==> config.mk <==
export PLATFORM = ihp-sg13g2
export DESIGN_NAME = cs_sync_fifo
export DESIGN_NICKNAME = d
export VERILOG_FILES = /design/src/rtl/cs_fifo_pkg.sv /design/src/rtl/cs_fifo_ram.sv /design/src/rtl/cs_sync_fifo.sv
export SDC_FILE = /design/constraint.sdc
export NUM_CORES = 1
export LEC_CHECK = 0
export BUFFER_PORTS_ARGS = -buffer_cell sg13g2_buf_2
export CAP_MARGIN = 40
export CELL_PAD_IN_SITES_DETAIL_PLACEMENT = 1
export CELL_PAD_IN_SITES_GLOBAL_PLACEMENT = 1
export CORE_MARGIN = 24
export CORE_UTILIZATION = 44
export DETAILED_ROUTE_END_ITERATION = 6
export GPL_TIMING_DRIVEN = 0
export PLACE_DENSITY = 0.83
export SETUP_SLACK_MARGIN = 0.4
export SYNTH_ARGS = -nofsm -noshare
export SYNTH_HDL_FRONTEND = slang
export SYNTH_SLANG_ARGS = --single-unit
==> constraint.sdc <==
create_clock -name clk -period 1.5 [get_ports clk]
set_input_delay 0.075 -clock clk [delete_from_list [all_inputs] [get_ports clk]]
set_output_delay 0.075 -clock clk [all_outputs]
set_load 0.005 [all_outputs]
==> src/rtl/cs_fifo_pkg.sv <==
// rtl/cs_fifo_pkg.sv - shared constants and helpers for the chip-select FIFO
package cs_fifo_pkg;

    localparam int DEF_WIDTH = 8;
    localparam int DEF_DEPTH = 16;

    function automatic int clog2(input int value);
        int r;
        r = 0;
        for (int i = 0; i < 31; i++) begin
            if ((1 << i) < value) begin
                r = i + 1;
            end
        end
        return r;
    endfunction

endpackage

==> src/rtl/cs_fifo_ram.sv <==
// rtl/cs_fifo_ram.sv - simple dual-port storage with registered read port
module cs_fifo_ram
    import cs_fifo_pkg::*;
#(
    parameter int WIDTH = DEF_WIDTH,
    parameter int DEPTH = DEF_DEPTH,
    parameter int AW    = clog2(DEPTH)
) (
    input  logic             clk,
    input  logic             we,
    input  logic [AW-1:0]    waddr,
    input  logic [WIDTH-1:0] wdata,
    input  logic             re,
    input  logic [AW-1:0]    raddr,
    output logic [WIDTH-1:0] rdata
);

    logic [WIDTH-1:0] mem [DEPTH];
    logic [WIDTH-1:0] rdata_q;

    // Contents are deliberately not reset; the read register only moves on re.
    always_ff @(posedge clk) begin
        if (we) begin
            mem[waddr] <= wdata;
        end
        if (re) begin
            rdata_q <= mem[raddr];
        end
    end

    assign rdata = rdata_q;

endmodule

==> src/rtl/cs_sync_fifo.sv <==
// rtl/cs_sync_fifo.sv - synchronous FIFO with chip-select ports and sticky error flags
module cs_sync_fifo
    import cs_fifo_pkg::*;
#(
    parameter  int WIDTH = DEF_WIDTH,
    parameter  int DEPTH = DEF_DEPTH,
    localparam int AW    = clog2(DEPTH)
) (
    input  logic             clk,
    input  logic             rst,
    input  logic             wr_cs,
    input  logic             wr_en,
    input  logic [WIDTH-1:0] din,
    output logic             full,
    input  logic             rd_cs,
    input  logic             rd_en,
    output logic [WIDTH-1:0] dout,
    output logic             empty,
    output logic [AW:0]      count,
    output logic             wr_err,
    output logic             rd_err,
    input  logic             err_clr
);

    localparam logic [AW:0] DEPTH_CNT = (AW + 1)'(DEPTH);

    logic [AW-1:0]    wr_ptr_q, wr_ptr_d;
    logic [AW-1:0]    rd_ptr_q, rd_ptr_d;
    logic [AW:0]      count_q, count_d;
    logic             full_q, full_d;
    logic             empty_q, empty_d;
    logic             wr_err_q, wr_err_d;
    logic             rd_err_q, rd_err_d;
    logic             dout_vld_q, dout_vld_d;
    logic             wr_req, rd_req;
    logic             wr_go, rd_go;
    logic [WIDTH-1:0] ram_rdata;

    assign wr_req = wr_cs & wr_en;
    assign rd_req = rd_cs & rd_en;
    assign wr_go  = wr_req & ~full_q;
    assign rd_go  = rd_req & ~empty_q;

    always_comb begin
        wr_ptr_d   = wr_ptr_q;
        rd_ptr_d   = rd_ptr_q;
        count_d    = count_q;
        dout_vld_d = dout_vld_q;

        if (wr_go) begin
            wr_ptr_d = wr_ptr_q + 1'b1;
        end
        if (rd_go) begin
            rd_ptr_d   = rd_ptr_q + 1'b1;
            dout_vld_d = 1'b1;
        end

        case ({wr_go, rd_go})
            2'b10:   count_d = count_q + 1'b1;
            2'b01:   count_d = count_q - 1'b1;
            default: count_d = count_q;
        endcase

        full_d  = (count_d == DEPTH_CNT);
        empty_d = (count_d == '0);

        // A new violation in the same cycle as err_clr must stay visible.
        wr_err_d = (wr_err_q & ~err_clr) | (wr_req & full_q);
        rd_err_d = (rd_err_q & ~err_clr) | (rd_req & empty_q);
    end

    always_ff @(posedge clk or posedge rst) begin
        if (rst) begin
            wr_ptr_q   <= '0;
            rd_ptr_q   <= '0;
            count_q    <= '0;
            full_q     <= 1'b0;
            empty_q    <= 1'b1;
            wr_err_q   <= 1'b0;
            rd_err_q   <= 1'b0;
            dout_vld_q <= 1'b0;
        end else begin
            wr_ptr_q   <= wr_ptr_d;
            rd_ptr_q   <= rd_ptr_d;
            count_q    <= count_d;
            full_q     <= full_d;
            empty_q    <= empty_d;
            wr_err_q   <= wr_err_d;
            rd_err_q   <= rd_err_d;
            dout_vld_q <= dout_vld_d;
        end
    end

    cs_fifo_ram #(
        .WIDTH (WIDTH),
        .DEPTH (DEPTH),
        .AW    (AW)
    ) u_ram (
        .clk   (clk),
        .we    (wr_go),
        .waddr (wr_ptr_q),
        .wdata (din),
        .re    (rd_go),
        .raddr (rd_ptr_q),
        .rdata (ram_rdata)
    );

    // The RAM read register has no reset, so dout is forced to zero until
    // the first accepted read after reset loads it.
    assign dout   = dout_vld_q ? ram_rdata : '0;
    assign full   = full_q;
    assign empty  = empty_q;
    assign count  = count_q;
    assign wr_err = wr_err_q;
    assign rd_err = rd_err_q;

endmodule
Yosys cells after proc, flatten, opt, wreduce, memory -nomap -nowiden
Memories as Yosys holds them, arrays and structs flattened. A register that Yosys moved wholly into a read port is not among the register bits.
Cells that the tools add are included.
{"block": "totals", "ram_bits": 128, "in_bits": 15, "out_inout_bits": 17, "word_cells": 34, "register_bits": 18, "memories": 1}
{"memory": "u_ram.mem", "words": 16, "width": 8, "rd": 1, "rd_ports_with_merged_regs": 1, "write_ports": 1, "line": "cs_fifo_ram.sv:18", "source": "logic [WIDTH-1:0] mem [DEPTH];"}
{"block": "op_classes", "n_reduce_logical": 1, "bitwise_logic": 13, "addsub": 4, "n_eq_ne": 3, "muxes": 4}
{"cell": "case mux 5 bit (2 select lines)", "n": 1}
{"cell": "adder 4 x 1 -> 4 bit, second input constant", "n": 2}
{"cell": "AND 1 bit", "n": 8}
{"cell": "2-to-1 mux 8 bit", "n": 1}
{"cell": "adder 5 x 1 -> 5 bit, second input constant", "n": 1}
{"cell": "equality test 5 bit, second input constant", "n": 1}
{"cell": "logical NOT 5 bit", "n": 1}
{"cell": "subtractor 5 x 1 -> 5 bit, second input constant", "n": 1}
{"cell": "NOT 1 bit", "n": 3}
{"cell": "equality test 2 x 1 -> 1 bit, second input constant", "n": 1}
{"cell": "equality test 2 bit, second input constant", "n": 1}
{"cell": "2-to-1 mux 1 bit", "n": 2}
{"cell": "OR 1 bit", "n": 2}

Longest topological paths before layout
Gate-level depths: netlist of the first run.
{"block": "logic_depth", "depth_word": 5, "mapped_depth": 7, "ltp_nobuf": 4}

By module
Synthesis of the first run repeated with hierarchy kept, for this count alone.
{"block": "hier_totals", "cells_unflattened": 507, "hier_area_um2": 13428.1}
{"mod": "cs_fifo_ram", "area_per_inst_um2": 11762.5, "cells_each": 420, "seq_area_each_um2": 6662.5, "instances": 1}
{"mod": "cs_sync_fifo", "area_per_inst_um2": 1665.5, "cells_each": 87, "seq_area_each_um2": 881.8, "instances": 1}

Worst setup path before layout of the first run
Ideal clock, no wire load.
{"block": "synth_timing", "path_kind": "register to register", "start": "reg full_q (netlist: full)", "end": "mem u_ram.mem[9][0] (netlist name)", "t_arrival_ns": 0.926, "path_buffers": 3, "setup_ns": 0.122, "path_slack_ns": 0.452, "stages_incl_launch_ff": 8, "path_cell_list": "dfrbpq_1 -> nand3b_1 -> buf_4 -> or3_1 -> buf_2 -> nor2_1 -> buf_4 -> mux2_1"}
{"block": "synth_between", "elab_chain_len": 4}
{"element": "from (decl)", "line": "cs_sync_fifo.sv:30", "source": "logic full_q, full_d;"}
{"element": "from (signal assigned)", "line": "cs_sync_fifo.sv:86", "source": "full_q <= full_d;"}
{"element": "NOT 1 bit", "line": "cs_sync_fifo.sv:41", "source": "assign wr_go = wr_req & ~full_q;"}
{"element": "AND 1 bit", "line": "cs_sync_fifo.sv:41"}
{"element": "2-to-1 mux 1 bit", "line": "cs_fifo_ram.sv:23", "source": "if (we) begin"}
{"element": "2-to-1 mux 1 bit (implied by the code)", "line": "cs_fifo_ram.sv:24", "source": "mem[waddr] <= wdata;"}
{"element": "to (decl)", "line": "cs_fifo_ram.sv:18"}
No other way between the ends.

Worst setup path in the final report of the first run
{"block": "layout_timing", "start": "reg full_q (netlist: full)", "end": "mem u_ram.mem[4][2] (netlist name)"}
The elaborated chain is that of the path after synthesis.

==> flow_summary.yaml, run 1 <==
sta:
  finalCritPeriodShare_pct: 84.7
  setup_viol: 0
  slew_headroom_pct: 89.0
  grt_setup_unrepaired: "yes"
  hold_violations: 0
  worst_slew_pin_slew_ns: 0.276
  drv_fanout: 1
  slew_viol_final: 0
  finClkSkew_ns: 0.00594
  fin_crit_ns: 1.27
  fmax_ghz: 0.787
worst_setup_path:
  cp_max_fo: 8
  endpoint_kind: "flop"
  worstReg2RegStart: "full"
  critPathLaunchType: "flop"
  cpMostUsedCell: "buf_1"
  path_cells: "nand3b_1, buf_4, buf_16, buf_1, buf_1, nor4_2, buf_8, mux2_1"
  rr_worst_depth: 8
  worst-setup-path-type: "flop to flop"
  rrSetupSlack_ns: 0.23
  crit_required_ns: 1.75
  critPathMaxStageDelay_ns: 0.18
  arrival_ns: 1.52
  cp_slowest_cell: "dfrbpq_2"
  reg2reg_to: "u_ram.mem[4][2]"
global_routing:
  grt_pass1_wl_mm: 44.9
  grt_max_degree: 17
  antenna_found_initial: 0
  grt.overflow.total: 0
  grt_pass1_vias: 5576
  grt_use_total_pct: 8.37
layout:
  fin_util_pct: 60.0
  final_area_um2: 17700
  mostFrequentLayoutCell: "dfrbpq_1"
  multiInputGateArea_um2: 5190
  n_fill_cell: 1662
  area_delta_synth_final_pct: 33.5
  most-common-layout-cells: "dfrbpq_1, mux2_1, tiehi"
  n_antenna_cell: 0
  stdcell_count: 838
  nNetsFinal: 849
  layout-drive-gt1-share_pct: 21.4
  regArea_um2: 7550
detailed_routing:
  vias: 5242
  drc: 0
  metal3_length_mm: 12.8
  wirelength_mm: 31.2
  ant_nets: 0
  wl_metal2_mm: 17.4
  post_drt_wl_per_cell_um: 37.3
  dr_wl_metal4_mm: 1.07
  initialDrtViolationCount: 250
  drtPass1Iterations: 5
  vias_per_cell: 6.26
worst_hold_path:
  whs_endpoint: "u_ram.mem[8][5]"
  worstHoldStart: "din[5]"
  min_path_cells: 2
  timing.hold.worst.class: "primary input to flop"
power_and_ir_drop:
  power.leakage_nw: 812
  power.density_nw_per_um2: 1070
  ir_drop_v: 0.0198
  finalPower_mw: 18.9
synthesis:
  syn_inst: 554
  synth_top_cell_by_area: "dfrbpq_1"
  synth_warnings: 1
  ys.flop_type: "dfrbpq_1"
  syn_area_um2: 13300
  avgSynthCellArea_um2: 23.9
  ys_ff_latch: 154
  ys_seq_area_share_pct: 56.9
  synthTopCellsByArea: "dfrbpq_1, mux2_1, mux4_1"
  synth_cell_types: 31
  synth_top_area_share_pct: 56.9
placed_design:
  hpwl_mm: 19.9
  place.gp.congestion: 0.488
  postPlaceCellArea_um2: 14600
  portBuffers: 23
  placedCellCount: 740
clocking:
  clock_path_buffers: 3
  cts-root-buf: "buf_8"
  cts_buffers: 49
  h-tree-depth: 5
  cts_tree: "built"
  clock_sinks: 154
  clk_pin_slew_ns: 0.03
  insertion_delay_ns: 0.38
job:
  cap_viol_max_count: 0
status:
  violations: "max-fanout violations"
  outcome: "finished with violations"
die:
  tap-cell-count: 0
  start_util_pct: 45.0
  die-width_um: 222
  io_pins: 32
  dieArea_um2: 49100
  num_rows: 45
  coreArea_um2: 29500
  fp.dieH_um: 222
[worst max path at each step]
stage                 from                to  slack, ns  depth (start not counted)
2_1_floorplan         full   u_ram.mem[9][0]       0.45                          7
3_3_place_gp         empty    u_ram.rdata[5]       0.23                          7
3_5_place_dp   rd_ptr_q[1]    u_ram.rdata[3]      -0.22                          7
4_1_cts               full  u_ram.mem[12][0]       0.25                          8
5_1_grt               full   u_ram.mem[4][2]       0.16                          8
6_report              full   u_ram.mem[4][2]       0.23                          8
[cell usage after synthesis, types with 3 or more instances]
| cell | number |
|---|---|
| nand2_1 | 29 |
| buf_4 | 18 |
| nand4_1 | 9 |
| nand3_1 | 25 |
| nor2_2 | 4 |
| o21ai_1 | 7 |
| mux4_1 | 25 |
| mux2_1 | 140 |
| a22oi_1 | 3 |
| a21oi_1 | 3 |
| nand2b_1 | 20 |
| inv_1 | 10 |
| buf_2 | 18 |
| buf_1 | 23 |
| nor4_1 | 6 |
| nor2_1 | 16 |
| and2_1 | 12 |
| dfrbpq_1 | 154 |
| nor3_1 | 5 |
| xnor2_1 | 11 |
[logic make-up (layout without fill, tap and decap cells)]
family	count (synthesis)	count (layout)	share of synthesized area, %
compound gates	14	14	1.04
xor+xnor	11	11	1.20
buf+inv	70	219	4.93
flops	154	154	56.9
mux	165	165	26.4
other cells	1	136	0.0548
simple gates	139	139	9.48
[worst max-delay path: cells and delay by family, from the launching register on]
family                 cells  cell delay [ns]
muxes                      1             0.18
buffers and inverters      5             0.52
and+or+nand+nor            2             0.26
DFF                        1             0.18
[metrics by stage]
stage | setup TNS, ns | hold WS (ns) | setup slack (ns)
2_1_floorplan | 0 | 0.156 | 0.452
5_1_grt | 0 | 0.0179 | 0.160
3_5_place_dp | -1.26 | 0.247 | -0.217
6_report | 0 | 0.0550 | 0.229
3_3_place_gp | 0 | 0.231 | 0.231
4_1_cts | 0 | 0.0149 | 0.253
[power breakdown]
group / internal, mW / switching [mW]
clock network: 3.17 / 1.42
registers: 8.12 / 0.706
logic: 3.28 / 2.15
[final cells by class]
class                           instances  area share [%]
Sequential cell                       154            42.7
Multi-Input combinational cell        329            29.3
Clock buffer                           49            8.50
Timing Repair Buffer                   94            7.61
Buffer                                 59            5.74
Tie cell                              136            5.58
Inverter                               11           0.349
Clock inverter                          6           0.185
[registers in the layout, summed over array words and instances, names as in the netlist]
name and flops:
rd_err 1, wr_ptr_q 4, dout_vld_q 1, full 1
u_ram.rdata 8, wr_err 1, rd_ptr_q 4, empty 1
u_ram.mem 128, count 5
[metal layers]
layer   share of wire [%]  global-route usage [%]  vias to the layer above
Metal1                  -                       -                     2536
Metal2                 56                    21.6                     2570
Metal3                 41                    12.6                      136
Metal4                3.4                   0.388                        0
Metal5                  0                       0                        -
[timing repair]
action	in CTS	in global routing
pin swaps	23	27
gates resized for setup	103	42
hold endpoints to repair	36	0
setup buffers	19	13
endpoints found under the setup margin	158	154
hold buffers	11	0
Power figures use the tool's default switching activity.
==> run 2, diff against run 1 <==
--- a/config.mk
+++ b/config.mk
@@ -13,7 +13,7 @@
 export CORE_UTILIZATION = 44
 export DETAILED_ROUTE_END_ITERATION = 6
 export GPL_TIMING_DRIVEN = 0
-export PLACE_DENSITY = 0.83
+export PLACE_DENSITY = 0.85
 export SETUP_SLACK_MARGIN = 0.4
 export SYNTH_ARGS = -nofsm -noshare
 export SYNTH_HDL_FRONTEND = slang
==> constraint.sdc (replaced) <==
create_clock -name clk -period 1.1 [get_ports clk]
set_input_delay 0.055 -clock clk [delete_from_list [all_inputs] [get_ports clk]]
set_output_delay 0.055 -clock clk [all_outputs]
set_load 0.005 [all_outputs]
==> run 2 against run 1 <==
Compared with the run above:
- the run ends with max-fanout violations, negative setup slack unresolved
- worst setup slack lost 0.46 ns
- register-to-register slack lost 0.46 ns
- die area is the same
- critical path type unchanged
==> flow_summary.yaml, run 2 (synthesized netlist as in run 1, its figures left out) <==
die:
  num_rows: 45
  tap-cell-count: 0
  dieArea_um2: 49100
  die-width_um: 222
  fp.dieH_um: 222
  io_pins: 32
  start_util_pct: 45.0
  coreArea_um2: 29500
layout:
  nNetsFinal: 875
  n_antenna_cell: 0
  regMostFlops: "u_ram.mem"
  largest_reg_flops: 128
  fin_util_pct: 62.8
  layout-drive-gt1-share_pct: 23.2
  mostFrequentLayoutCell: "dfrbpq_1"
  most-common-layout-cells: "dfrbpq_1, mux2_1, tiehi"
  area_delta_synth_final_pct: 39.6
worst_setup_path:
  critPathLaunchType: "flop"
  cp_max_fo: 8
  worst-setup-path-type: "flop to flop"
  crit_required_ns: 1.36
  path_cells: "nand3b_1, buf_4, buf_16, buf_8, buf_8, nor4_2, buf_8, mux2_1"
  critPathBufInv: 5
  cpMostUsedCell: "buf_8"
  critPathMaxStageDelay_ns: 0.23
  cp_slowest_cell: "nor4_2"
  endpoint_kind: "flop"
  startpoint: "full"
  arrival_ns: 1.59
  crit_family: "buffers and inverters"
  worstReg2RegStart: "full"
sta:
  fmax_ghz: 0.750
  finClkSkew_ns: 0.0105
  slew_viol_final: 0
  setup_ws_ns: -0.233
  tns_ns: -18.25
  fin_crit_ns: 1.33
  drv_fanout: 1
  finalCritPeriodShare_pct: 121
  grt_setup_unrepaired: "yes"
  hold_violations: 0
  worst_slew_pin_slew_ns: 0.438
  setup_viol: 145
  slew_headroom_pct: 82.6
clocking:
  cts-root-buf: "buf_8"
  cts_buffers: 49
  clock_sinks: 154
  clk_pin_slew_ns: 0.03
  h-tree-depth: 5
  insertion_delay_ns: 0.38
  cts_tree: "built"
  clock_path_buffers: 3
detailed_routing:
  wirelength_mm: 39.2
  ant_nets: 0
  vias: 5924
  drc: 0
  vias_per_cell: 6.85
  drtPass1Iterations: 4
  post_drt_wl_per_cell_um: 45.3
  initialDrtViolationCount: 446
status:
  violations: "max-fanout violations, negative setup slack"
  outcome: "finished with violations"
global_routing:
  grt_pass1_vias: 5908
  grt_max_degree: 17
  grt_use_total_pct: 9.86
  antenna_found_initial: 0
  grt.overflow.total: 0
  grt_pass1_wl_mm: 51.9
placed_design:
  portBuffers: 23
  hpwl_mm: 20.1
  place.gp.congestion: 0.452
power_and_ir_drop:
  power.density_nw_per_um2: 1470
  power.leakage_nw: 776
  ir_drop_v: 0.0116
worst_hold_path:
  timing.hold.worst.class: "primary input to flop"
  worstHoldStart: "din[4]"
job:
  cap_viol_max_count: 0
==> run 2: cell types whose count changed in the layout (fill, tap and decap cells not counted), sizes merged <==
cell         change
buf             +21
dlygate4sd3      +6
==> run 2: metrics by stage <==
stage                     hold slack (ns)  setup WS (ns)  area, um2  total power [mW]  instances
after global routing               0.0177         -0.275      18500              27.9        865
after CTS                        0.000712         -0.153      18000              25.7        845
after detailed placement            0.209         -0.440      14900              18.0        739
after global placement              0.206        -0.0712      14700              17.4        712
final                              0.0233         -0.233      18500              27.2        865
after floorplan                     0.136         0.0639      14500              16.2        689
==> run 2: tightest hold or removal path, delay by kind of cell <==
family | cells | cell delay, ns
multiplexers | 1 | 0.13
buffers and inverters | 2 | 0.17
==> run 2: final timing paths <==
check	to	slack [ns]	cells after the start
min in group asynchronous	count[3]	0.22	3
min	u_ram.mem[2][4]	0.02	3
min reg2reg	u_ram.mem[9][1]	0.32	1
max reg2reg	u_ram.mem[8][1]	-0.23	8
max	u_ram.mem[8][1]	-0.23	8
max in group asynchronous	rd_ptr_q[3]	0.46	4
==> run 2: final cells by class <==
cell class,count,area (um2)
fillers,1619,11000
multi-input cells,329,5210
clock inverters,6,32.7
plain buffers,59,1100
inverters,11,85.3
clock buffers,50,1510
flip-flops and latches,154,7560
repair buffers,120,2020
tie cells,136,987
==> run 2: repair_timing <==
item	4_1_cts	5_1_grt
endpoints found under the setup margin	168	168
gates resized for setup	116	44
setup buffers	36	17
hold buffers	14	3
endpoints found under the hold margin	22	2
pin swaps	26	21
==> run 2: power by group <==
group,switching (mW),internal (mW),total (mW)
Sequential,1.14,11.1,12.2
Clock,2.17,4.34,6.51
Combinational,3.39,5.03,8.42
Total,6.69,20.5,27.2
==> run 2: layer usage <==
| metal | wire length (um) | up-vias | global-route usage [%] |
|---|---|---|---|
| Metal5 | 0 | - | 0 |
| Metal2 | 21800 | 3045 | 27.3 |
| Metal3 | 14800 | 295 | 13.1 |
| Metal1 | - | 2584 | - |
| Metal4 | 2610 | 0 | 0.766 |
==> run 3, diff against run 2 <==
--- a/config.mk
+++ b/config.mk
@@ -10,10 +10,10 @@
 export CELL_PAD_IN_SITES_DETAIL_PLACEMENT = 1
 export CELL_PAD_IN_SITES_GLOBAL_PLACEMENT = 1
 export CORE_MARGIN = 24
-export CORE_UTILIZATION = 44
+export CORE_UTILIZATION = 47
 export DETAILED_ROUTE_END_ITERATION = 6
 export GPL_TIMING_DRIVEN = 0
-export PLACE_DENSITY = 0.85
+export PLACE_DENSITY = 0.9
 export SETUP_SLACK_MARGIN = 0.4
 export SYNTH_ARGS = -nofsm -noshare
 export SYNTH_HDL_FRONTEND = slang
==> run 3 against run 2 <==
Compared with the run above:
- the run still ends with max-fanout violations, negative setup slack unresolved
- design area fell by 0.83%
- first-iteration DRC count up 17%
- worst setup slack better by 0.054 ns
- routed wire length down 3.1%
- maximum frequency rose by 4.2%
- critical path type unchanged
- largest power group unchanged
==> flow_summary.yaml, run 3 (synthesized netlist as in run 1, its figures left out) <==
power_and_ir_drop:
  power.leakage_nw: 638
  p_switching_mw: 6.60
  seqPwrFrac_pct: 45.3
  comb_power_share_pct: 30.7
  power.density_nw_per_um2: 1470
  finalPower_mw: 26.9
  p_sw_share_pct: 24.5
  p_int_mw: 20.3
  ir_drop_v: 0.0159
  pwr-share-clk_pct: 24.0
clocking:
  clk_pin_slew_ns: 0.03
  cts_tree: "built"
  clock_sinks: 154
  h-tree-depth: 5
  insertion_delay_ns: 0.39
  cts_buffers: 49
  cts-root-buf: "buf_8"
  clock_path_buffers: 3
layout:
  multiInputGateArea_um2: 5220
  largest_reg_flops: 128
  regArea_um2: 7550
  nNetsFinal: 879
  area_delta_synth_final_pct: 38.4
  layout-drive-gt1-share_pct: 23.6
  mostFrequentLayoutCell: "dfrbpq_1"
  regMostFlops: "u_ram.mem"
  n_antenna_cell: 0
  fin_util_pct: 67.4
  n_fill_cell: 1466
  most-common-layout-cells: "dfrbpq_1, mux2_1, tiehi"
detailed_routing:
  initialDrtViolationCount: 523
  post_drt_wl_per_cell_um: 43.8
  vias_per_cell: 6.70
  vias: 5813
  drtPass1Iterations: 4
  ant_nets: 0
  drc: 0
  wirelength_mm: 38.0
global_routing:
  grt_max_degree: 17
  antenna_found_initial: 0
  grt_pass1_wl_mm: 49.4
  grt_use_total_pct: 9.89
  grt_pass1_vias: 5878
  grt.overflow.total: 0
die:
  fp.dieH_um: 216
  num_rows: 43
  start_util_pct: 48.7
  tap-cell-count: 0
  die-width_um: 216
  dieArea_um2: 46600
  coreArea_um2: 27200
  io_pins: 32
worst_setup_path:
  worst-setup-path-type: "flop to flop"
  rr_worst_depth: 8
  arrival_ns: 1.53
  endpoint_kind: "flop"
  crit_required_ns: 1.35
  startpoint: "full"
  cp_slowest_cell: "mux2_1"
  critPathMaxStageDelay_ns: 0.19
  worstReg2RegStart: "full"
  path_cells: "nand3b_1, buf_4, buf_8, nand3b_1, buf_2, nor2_2, buf_8, mux2_1"
  critPathLaunchType: "flop"
  cp_max_fo: 8
worst_hold_path:
  worstHoldStart: "din[1]"
  min_path_cells: 3
  timing.hold.worst.class: "primary input to flop"
sta:
  setup_ws_ns: -0.180
  hold_slack_ns: 0.00292
  fmax_ghz: 0.781
  finClkSkew_ns: 0.0274
  slew_headroom_pct: 86.5
  grt_setup_unrepaired: "yes"
  worst_slew_pin_slew_ns: 0.337
  tns_ns: -13.17
  drv_fanout: 1
  setup_viol: 139
  finalCritPeriodShare_pct: 116
  hold_violations: 0
  slew_viol_final: 0
  fin_crit_ns: 1.28
placed_design:
  portBuffers: 23
  place.gp.congestion: 0.471
  hpwl_mm: 19.4
status:
  violations: "max-fanout violations, negative setup slack"
  outcome: "finished with violations"
job:
  cap_viol_max_count: 0
[run 3: changes by cell type in the layout (fill, tap and decap cells not counted), moves of 2 or more]
cell / before / now
buf_2: 33 / 45
buf_16: 38 / 34
buf_4: 9 / 6
dfrbpq_1: 146 / 149
dfrbpq_2: 8 / 5
buf_8: 76 / 74
inv_2: 0 / 2
mux2_1: 138 / 140
mux2_2: 2 / 0
nor2_1: 6 / 4
nor2_2: 14 / 16
[run 3: power by group through the flow]
| stage | logic, mW | registers [mW] | clock network, mW |
|---|---|---|---|
| finish | 8.28 | 12.2 | 6.47 |
| global route | 8.66 | 12.3 | 6.76 |
| CTS | 7.24 | 12.0 | 6.31 |
| detailed placement | 5.87 | 12.0 | 0 |
| global placement | 5.50 | 11.9 | 0 |
| floorplan | 4.57 | 11.7 | 0 |
[run 3: timing repair]
| item | CTS | global route |
|---|---|---|
| pin swaps | 29 | 27 |
| hold buffers | 17 | 1 |
| setup endpoints to repair | 168 | 169 |
| endpoints found under the hold margin | 30 | 1 |
| setup buffers | 33 | 22 |
| resized for setup | 109 | 27 |
[run 3: layer usage]
| layer | track usage (%) | routed length, um | vias up |
|---|---|---|---|
| Metal2 | 27.0 | 21600 | 2939 |
| Metal5 | 0 | 29 | - |
| Metal4 | 1.33 | 2650 | 2 |
| Metal3 | 13.0 | 13700 | 273 |
| Metal1 | - | - | 2599 |
[run 3: per-stage QoR]
step	area, um2	setup slack (ns)	std cells
5_1_grt	18300	-0.319	868
3_3_place_gp	14700	-0.0496	712
3_5_place_dp	14900	-0.449	740
2_1_floorplan	14500	0.0639	689
6_report	18300	-0.180	868
4_1_cts	17900	-0.0877	845
[run 3: path summary, 6_finish.rpt]
| path | slack (ns) | to |
|---|---|---|
| max in group asynchronous | 0.60 | empty |
| worst min-delay path | 0.003 | u_ram.mem[2][1] |
| worst max-delay path | -0.18 | u_ram.mem[14][4] |
| worst max register to register | -0.18 | u_ram.mem[14][4] |
| worst min register to register | 0.32 | u_ram.mem[11][5] |
| min in group asynchronous | 0.13 | rd_ptr_q[1] |
[run 3: cell type report]
type	instances	area share, %
Sequential cell	154	41.2
Multi-Input combinational cell	329	28.5
Timing Repair Buffer	124	10.3
Clock buffer	49	8.20
Buffer	59	5.91
Tie cell	136	5.38
Inverter	11	0.415
Clock inverter	6	0.178
[run 3: worst max-delay path: cells and delay by family (launching register included)]
kind          cells  cell delay [ns]
flops             1             0.18
mux               1             0.19
buf+inv           4             0.42
simple gates      3             0.34
